### src/rtl/rx_data_capture.sv
// UART Rx data path: assembles LSB-first bytes, checks parity/stop, and holds the
// result in a one-entry valid/ready buffer. Define RX_MAJORITY_VOTE_EN for 3-sample glitch rejection.
module rx_data_capture #(
  parameter bit PARITY_ODD = 1'b0,
  parameter int DATA_BITS  = 8
) (
  input  logic       clk,
  input  logic       reset_n,
  input  logic       serial_in,
  input  logic       sampling_strobe,
  input  logic       data_is_available,
  input  logic       is_parity_stage,
  input  logic       data_is_valid,
  output logic [7:0] rx_data,
  output logic       rx_valid,
  input  logic       rx_ready,
  output logic       parity_error,
  output logic       framing_error,
  output logic       overrun,
  input  logic       clear_overrun
);

  localparam logic [3:0] FRAME_BITS = 4'(DATA_BITS);

  logic [7:0] r_shiftReg;
  logic [3:0] r_bitCnt;
  logic       r_parBit;

  logic       w_sample;
  logic       w_stopStrobe;
  logic       w_parityStrobe;
  logic       w_dataStrobe;
  logic       w_idleStrobe;
  logic       w_framePerr;
  logic       w_frameFerr;
  logic       w_canLoad;

`ifdef RX_MAJORITY_VOTE_EN
  logic [2:0] r_history;

  // History resets to all ones so an idle line never looks like a start glitch.
  always_ff @(posedge clk or negedge reset_n) begin
    if (!reset_n) begin
      r_history <= 3'b111;
    end else begin
      r_history <= {r_history[1:0], serial_in};
    end
  end

  assign w_sample = (r_history[0] & r_history[1]) |
                    (r_history[1] & r_history[2]) |
                    (r_history[0] & r_history[2]);
`else
  assign w_sample = serial_in;
`endif

  // Overlapping stage flags are resolved stop > parity > data.
  assign w_stopStrobe   = sampling_strobe & data_is_valid;
  assign w_parityStrobe = sampling_strobe & is_parity_stage & ~data_is_valid;
  assign w_dataStrobe   = sampling_strobe & data_is_available & ~is_parity_stage & ~data_is_valid;
  assign w_idleStrobe   = sampling_strobe & ~data_is_available & ~is_parity_stage & ~data_is_valid;

  assign w_framePerr = (^r_shiftReg) ^ r_parBit ^ PARITY_ODD;
  assign w_frameFerr = ~w_sample | (r_bitCnt != FRAME_BITS);
  assign w_canLoad   = ~rx_valid | rx_ready;

  always_ff @(posedge clk or negedge reset_n) begin
    if (!reset_n) begin
      r_shiftReg <= 8'h00;
      r_bitCnt   <= 4'd0;
      r_parBit   <= 1'b0;
    end else begin
      if (w_dataStrobe) begin
        r_shiftReg <= {w_sample, r_shiftReg[7:1]};
        if (r_bitCnt != 4'hF) begin
          r_bitCnt <= r_bitCnt + 4'd1;
        end
      end
      if (w_parityStrobe) begin
        r_parBit <= w_sample;
      end
      if (w_stopStrobe || w_idleStrobe) begin
        r_bitCnt <= 4'd0;
      end
    end
  end

  // A commit that finds the buffer full and not being drained is dropped and flagged.
  always_ff @(posedge clk or negedge reset_n) begin
    if (!reset_n) begin
      rx_data       <= 8'h00;
      rx_valid      <= 1'b0;
      parity_error  <= 1'b0;
      framing_error <= 1'b0;
      overrun       <= 1'b0;
    end else begin
      if (w_stopStrobe && w_canLoad) begin
        rx_data       <= r_shiftReg;
        parity_error  <= w_framePerr;
        framing_error <= w_frameFerr;
        rx_valid      <= 1'b1;
      end else if (rx_valid && rx_ready) begin
        rx_valid <= 1'b0;
      end

      if (w_stopStrobe && !w_canLoad) begin
        overrun <= 1'b1;
      end else if (clear_overrun) begin
        overrun <= 1'b0;
      end
    end
  end

endmodule

### config.mk
export PLATFORM = ihp-sg13g2
export DESIGN_NAME = rx_data_capture
export DESIGN_NICKNAME = d
export VERILOG_FILES = /design/src/rtl/rx_data_capture.sv
export SDC_FILE = /design/constraint.sdc
export NUM_CORES = 1
export LEC_CHECK = 0
export BUFFER_PORTS_ARGS = -buffer_cell sg13g2_buf_2
export CAP_MARGIN = 20
export CORE_MARGIN = 24
export CORE_UTILIZATION = 45
export DETAILED_ROUTE_END_ITERATION = 10
export PLACE_DENSITY = 0.71
export REMOVE_ABC_BUFFERS = 1
export SKIP_CTS_REPAIR_TIMING = 1
export SYNTH_ARGS = -nofsm -noshare
export SYNTH_HDL_FRONTEND = slang
export SYNTH_SLANG_ARGS = --single-unit
### constraint.sdc
create_clock -name clk -period 0.9 [get_ports clk]
set_clock_uncertainty 0.1 [all_clocks]
set_input_delay 0.09 -clock clk [delete_from_list [all_inputs] [get_ports clk]]
set_output_delay 0.09 -clock clk [all_outputs]
set_load 0.02 [all_outputs]
==> results.yml, run 1 <==
sta:
  finalSetupViolations: 3
  setup_tns_ns: -0.0771
  post-route-min-period_ns: 0.972
  hold_viol: 0
  period_share_pct: 108
  max_slew_margin_pct: 92.5
  setup_ws_ns: -0.0725
  fmax_mhz: 1030
  drv_fanout: 0
  slew_violations: 0
  rsz0062_at_grt: "yes"
  worst_pin_slew_ns: 0.188
die:
  rows: 17
  io_pins: 21
  taps: 0
  design.core.area_um2: 4290
  initial_utilization_pct: 46.9
  die_area_um2: 13200
  die_y_um: 115
  die_w_um: 115
clock_tree:
  cts_buffers: 5
  cts_num_sinks: 25
  cts_tree: "done"
  cts_buffer_depth: 2
  cts_max_level: 2
  insertion_delay_ns: 0.20
  cts_root_buffer: "buf_2"
  clkSlewWorstSetupHoldPaths_ns: 0.08
final_layout:
  instances_no_fill: 138
  multi_input_comb_area_um2: 746
  mostFrequentLayoutCells: "buf_2 (27), dfrbpq_1 (23), buf_1 (19), mux2_1 (15), nand2_1 (7)"
  area_growth_syn_to_layout_pct: 23.3
  nFillCells: 233
  drive_gt1_share_pct: 28.3
  final_common_cell: "buf_2"
  regArea_um2: 1230
  nNetsFinal: 146
  antennaDiodeCount: 0
drt:
  first_pass_iters: 3
  vias_per_cell: 5.10
  routed_wl_um: 3170
  drc_errors: 0
  vias: 704
  drtAntennaViolNets: 0
  drt_iter0_drc: 29
  detail_route.wl_per_cell_um: 23.0
worst_setup_path:
  path_cells: "xnor2_1 > xnor2_1 > xnor2_1 > xnor2_1 > mux2_1"
  worstPathRequired_ns: 0.88
  r2r-end: "parity_error"
  ff2ff_setup_slack_ns: -0.07
  rr_startpoint: "r_shiftReg[5]"
  critical_path_class: "reg2reg"
  critPathLaunchType: "register"
  end_kind: "register"
  crit_top_cell: "xnor2_1"
  rr_worst_depth: 5
  crit_fanout: 2
  slowest_stage: "dfrbpq_1"
  cp_slowest_stage_delay_ns: 0.21
  cp.arrival_ns: 0.96
outcome:
  violations: "negative setup slack"
  outcome: "finished with violations"
logic_synthesis:
  ys_top_cells_by_area: "dfrbpq_1 (61%), mux2_1 (14%), xnor2_1 (4.3%)"
  synth_top_area_share_pct: 60.9
  syn-cell-area_um2: 2010
  yosysSeqAreaShare_pct: 60.9
  yosysUniqueCellTypes: 21
  syn_area_per_cell_um2: 23.4
  synthCells: 86
  synth_ff_type: "dfrbpq_1"
  ys_warn_count: 1
  synth_largest_area_cell: "dfrbpq_1"
  ys_seq_elements: 25
power:
  power.total_mw: 2.80
  irDropWorstVdd_uv: 12200
  power_per_cell_area_nw_per_um2: 1130
  leakagePower_nw: 127
grt:
  grt_pass1_vias: 770
  overflow: 0
  grt_usage_pct: 3.52
  grt_max_degree: 9
  antenna_found_initial: 0
  grt_pass1_wl_um: 4830
placed_design:
  dp.cells: 127
  port_buffers: 20
  dp_hpwl_um: 2530
  gp_congestion: 0.479
worst_hold_path:
  hold_path_class: "in2async"
run:
  max_cap_viol_count: 0
[synth_stat cells, drive strengths merged (2+ instances only)]
cell type / count
and2: 3
buf: 2
dfrbpq: 25
inv: 2
mux2: 19
nand2: 7
nand2b: 2
nand3: 3
nor2: 2
nor2b: 4
o21ai: 4
xnor2: 6
xor2: 2
[power breakdown]
group          internal (mW)  switching (mW)
logic                  0.346           0.267
clock network          0.122           0.220
registers               1.78          0.0717
total                   2.24           0.559
[sequential cells by signal, indices dropped and copies added, names as in the netlist]
register,count
r_parBit,1
overrun,1
rx_data,8
rx_valid,1
r_bitCnt,4
r_shiftReg,8
parity_error,1
framing_error,1
[per-stage QoR]
step	util (%)	hold WS [ns]	instance area, um^2	setup slack (ns)
after floorplan	-	0.0870	1980	-0.219
after global placement	54.7	0.177	2340	-0.0484
after detailed placement	54.7	0.195	2340	-0.0467
after CTS	56.1	-0.0305	2410	-0.0771
after global routing	57.8	0.0206	2480	-0.159
final	57.8	0.0316	2480	-0.0725
[critical path: cells and delay by family (launching register included)]
| family | cells | cell delay (ns) |
|---|---|---|
| xor gates and xnor gates | 4 | 0.45 |
| DFF | 1 | 0.21 |
| muxes | 1 | 0.10 |
[layer usage]
metal	vias up	global-route usage, %	wire (um)
Metal1	417	-	-
Metal2	285	9.30	1890
Metal3	2	5.26	1270
Metal4	0	0	10
Metal5	-	0	0
[cell type report]
cell class,instances,area share (%)
Inverter,2,0.439
Sequential cell,25,49.6
Clock inverter,3,0.659
Timing Repair Buffer,46,17.4
Multi-Input combinational cell,57,30.1
Clock buffer,5,1.83
[cells by family after synthesis]
family          after synthesis  synth area share (%)
flops                        25                  60.9
simple gates                 24                  10.7
mux                          19                  17.5
xor+xnor                      8                  5.78
compound gates                6                  2.89
buf+inv                       4                  2.17
[how the worst max path moves through the flow]
stage,endpoint,cells past startpoint,from,slack (ns)
3_3_place_gp,rx_data[3],6,sampling_strobe,-0.05
6_report,parity_error,5,r_shiftReg[5],-0.07
3_5_place_dp,parity_error,5,r_shiftReg[0],-0.05
5_1_grt,parity_error,5,r_shiftReg[5],-0.16
4_1_cts,parity_error,5,r_parBit,-0.08
2_1_floorplan,parity_error,3,rx_valid,-0.22
No activity file was read; power rests on OpenSTA's default activity.
==> run 2: changes to the inputs <==
- GPL_TIMING_DRIVEN: default -> 0
- PLACE_DENSITY: 0.71 -> 0.8
==> run 2 against run 1 <==
Against the previous run:
- the flow finishes with violations (negative hold slack, negative setup slack)
- final cell count decreased by 10%
- sequential cell count unchanged
- non-clock buffer count decreased by 14
==> results.yml, run 2 (same netlist as run 1, synthesis figures left out) <==
worst_setup_path:
  cp.arrival_ns: 0.96
  critPathLaunchType: "register"
  end_kind: "register"
  worstPathRequired_ns: 0.89
  critical_path_class: "reg2reg"
  crit_fanout: 4
sta:
  setup_ws_ns: -0.0755
  worst_pin_slew_ns: 0.231
  hold_slack_ns: -0.000916
  drv_fanout: 0
  period_share_pct: 108
  post-route-min-period_ns: 0.976
  rsz0062_at_grt: "yes"
  hold_viol: 1
  setup_tns_ns: -0.194
  max_slew_margin_pct: 90.8
  finalSetupViolations: 9
  slew_violations: 0
  fmax_mhz: 1030
grt:
  grt_pass1_vias: 788
  overflow: 0
  grt_max_degree: 9
  antenna_found_initial: 0
  grt_pass1_wl_um: 5110
  grt_usage_pct: 3.73
clock_tree:
  cts_num_sinks: 25
  cts_tree: "done"
  clkSlewWorstSetupHoldPaths_ns: 0.07
  cts_buffer_depth: 2
  cts_buffers: 5
  cts_max_level: 2
  insertion_delay_ns: 0.20
  cts_root_buffer: "buf_2"
placed_design:
  gp_congestion: 0.463
  dp.cells: 111
  place_ws_ns: -0.360
  postPlaceCellArea_um2: 2210
  port_buffers: 20
  dp_hpwl_um: 2440
power:
  power_per_cell_area_nw_per_um2: 1150
  irDropWorstVdd_uv: 9610
  power.total_mw: 2.77
  leakagePower_nw: 131
final_layout:
  instances_no_fill: 124
  top_regs: "r_shiftReg: 8 flops, rx_data: 8 flops, r_bitCnt: 4 flops"
  nNetsFinal: 132
  area_growth_syn_to_layout_pct: 19.4
  mostFrequentLayoutCells: "buf_2 (26), dfrbpq_1 (20), mux2_1 (15), nand2_1 (7)"
  utilization_pct: 56.0
  design_area_um2: 2400
  antennaDiodeCount: 0
  final_common_cell: "buf_2"
  drive_gt1_share_pct: 35.5
die:
  rows: 17
  design.core.area_um2: 4290
  taps: 0
  initial_utilization_pct: 46.9
  die_y_um: 115
  die_w_um: 115
  io_pins: 21
  die_area_um2: 13200
drt:
  drt_iter0_drc: 75
  drc_errors: 0
  vias: 713
  drtAntennaViolNets: 0
  routed_wl_um: 3180
  detail_route.wl_per_cell_um: 25.6
  route.metal4.wl_um: 46
  dr_wl_metal3_um: 1420
  first_pass_iters: 4
  vias_per_cell: 5.75
  drt-metal2-wl_um: 1710
  highest_layer: "Metal4"
outcome:
  outcome: "finished with violations"
  violations: "negative hold slack, negative setup slack"
worst_hold_path:
  hold_path_class: "in2reg"
run:
  max_cap_viol_count: 0
==> run 2: cell type report <==
class	instances	area (um^2)
sequential	25	1230
inverter	2	10.9
clock buffer	5	45.4
fill	238	1890
clock inverter	3	16.3
timing repair buffer	32	337
multi-input combinational	57	757
==> run 2: path summary, 6_finish.rpt <==
check,start,endpoint,slack [ns],cells past startpoint
max,r_shiftReg[4],parity_error,-0.08,5
min,rx_ready,rx_valid,-0.0009,3
max reg2reg,r_shiftReg[4],parity_error,-0.08,5
min reg2reg,overrun,overrun,0.20,2
max in group asynchronous,reset_n,parity_error,0.36,3
min in group asynchronous,reset_n,rx_data[2],0.21,3
==> run 2: routing by layer <==
layer,GRT usage [%],vias to the layer above
Metal5,0,-
Metal4,0,0
Metal3,5.85,8
Metal2,9.48,315
Metal1,-,390
==> run 2: report_power, final <==
part / internal (mW) / switching [mW]
combinational: 0.312 / 0.221
sequential: 1.78 / 0.100
clock: 0.122 / 0.228
total: 2.22 / 0.550
==> run 2: critical path, cell delays in order, from the launching register on <==
cell	delay, ns
dfrbpq_2	0.22
xnor2_1	0.10
xnor2_1	0.12
xnor2_1	0.11
xnor2_1	0.11
mux2_1	0.10
==> run 3: changes to the inputs <==
- CELL_PAD_IN_SITES_DETAIL_PLACEMENT: default -> 1
- CELL_PAD_IN_SITES_GLOBAL_PLACEMENT: default -> 1
- CORE_UTILIZATION: 45 -> 41
- PLACE_DENSITY: 0.8 -> 0.85
==> run 3 against run 2 <==
Against the previous run:
- the run ends with negative setup slack unresolved
- global-route usage shrank 0.20 points
- cell area grew 2.2%
- worst hold slack gained 0.023 ns
- die area grew 5.6%
- final cell count grew 4.8%
- sequential share of layout area shrank 1.1 points
- critical endpoint unchanged
- highest routed layer unchanged
==> results.yml, run 3 (same netlist as run 1, synthesis figures left out) <==
drt:
  drc_errors: 0
  drt-metal2-wl_um: 2090
  dr_wl_metal3_um: 1460
  vias_per_cell: 5.61
  route.metal4.wl_um: 26
  drt_iter0_drc: 31
  detail_route.wl_per_cell_um: 27.5
  vias: 729
  routed_wl_um: 3570
  first_pass_iters: 4
  drtAntennaViolNets: 0
sta:
  hold_slack_ns: 0.0218
  setup_ws_ns: -0.0675
  hold_viol: 0
  finalSetupViolations: 9
  post-route-min-period_ns: 0.967
  fmax_mhz: 1030
  max_slew_margin_pct: 90.9
  worst_pin_slew_ns: 0.228
  slew_violations: 0
  period_share_pct: 107
  rsz0062_at_grt: "yes"
  drv_fanout: 0
worst_setup_path:
  critPathLaunchType: "register"
  crit_fanout: 3
  worstPathRequired_ns: 0.88
  end_kind: "register"
  cp.arrival_ns: 0.95
  critical_path_class: "reg2reg"
die:
  die_y_um: 118
  die_w_um: 118
  io_pins: 21
  design.core.area_um2: 4470
  initial_utilization_pct: 44.9
  die_area_um2: 13900
  taps: 0
  rows: 17
placed_design:
  postPlaceCellArea_um2: 2200
  dp_hpwl_um: 2650
  place_ws_ns: -0.349
  port_buffers: 20
  gp_congestion: 0.482
final_layout:
  area_growth_syn_to_layout_pct: 22.0
  drive_gt1_share_pct: 32.3
  mostFrequentLayoutCells: "buf_2 (21), dfrbpq_1 (20), mux2_1 (15), buf_1 (13), nand2_1 (7)"
  nFillCells: 285
  top_regs: "r_shiftReg: 8 flops, rx_data: 8 flops, r_bitCnt: 4 flops"
  design_area_um2: 2450
  nNetsFinal: 138
  regArea_um2: 1230
  utilization_pct: 54.8
  antennaDiodeCount: 0
  multi_input_comb_area_um2: 748
  final_common_cell: "buf_2"
clock_tree:
  cts_root_buffer: "buf_4"
  cts_tree: "done"
  cts_buffer_depth: 2
  cts_max_level: 2
  clkSlewWorstSetupHoldPaths_ns: 0.05
  insertion_delay_ns: 0.19
  cts_num_sinks: 25
  cts_buffers: 5
grt:
  antenna_found_initial: 0
  grt_usage_pct: 3.52
  grt_max_degree: 9
  grt_pass1_vias: 796
  overflow: 0
  grt_pass1_wl_um: 5350
outcome:
  violations: "negative setup slack"
  outcome: "finished with violations"
power:
  leakagePower_nw: 128
  power_per_cell_area_nw_per_um2: 1190
  irDropWorstVdd_uv: 6000
run:
  max_cap_viol_count: 0
worst_hold_path:
  hold_path_class: "in2reg"
## run 3: path summary, 6_finish.rpt
path | from | endpoint | slack, ns | cells past startpoint
setup / recovery | r_shiftReg[5] | parity_error | -0.07 | 5
max in group asynchronous | reset_n | parity_error | 0.28 | 3
hold reg to reg | overrun | overrun | 0.20 | 2
setup reg to reg | r_shiftReg[5] | parity_error | -0.07 | 5
min in group asynchronous | reset_n | rx_data[6] | 0.12 | 2
hold / removal | serial_in | r_parBit | 0.02 | 2
## run 3: area by class of cell
class | count | share of cell area (%)
Sequential cell | 25 | 50.3
Multi-Input combinational cell | 57 | 30.5
Timing Repair Buffer | 38 | 15.2
Clock buffer | 5 | 2.96
Clock inverter | 3 | 0.666
Inverter | 2 | 0.444
## run 3: layer usage
layer	vias to the layer above	part of all wire, %	global-route usage [%]
Metal1	402	-	-
Metal3	6	41	5.27
Metal5	-	0	0
Metal2	321	59	9.30
Metal4	0	0.73	0
## run 3: through the flow
stage	total power, mW	instances	TNS [ns]
4_1_cts	2.90	118	-3.24
5_1_grt	3.07	130	-0.768
6_report	2.93	130	-0.212
3_3_place_gp	2.42	104	-3.47
2_1_floorplan	2.25	84	-2.19
3_5_place_dp	2.44	110	-4.13
## run 3: power by group
group | internal, mW | switching (mW)
clock | 0.216 | 0.247
sequential | 1.80 | 0.0967
combinational | 0.328 | 0.249
## run 3: critical path: stages, from the launching register on
cell and delay (ns):
dfrbpq_2 0.21, xnor2_1 0.10, xnor2_1 0.12, xnor2_1 0.12, xnor2_1 0.10, mux2_1 0.10
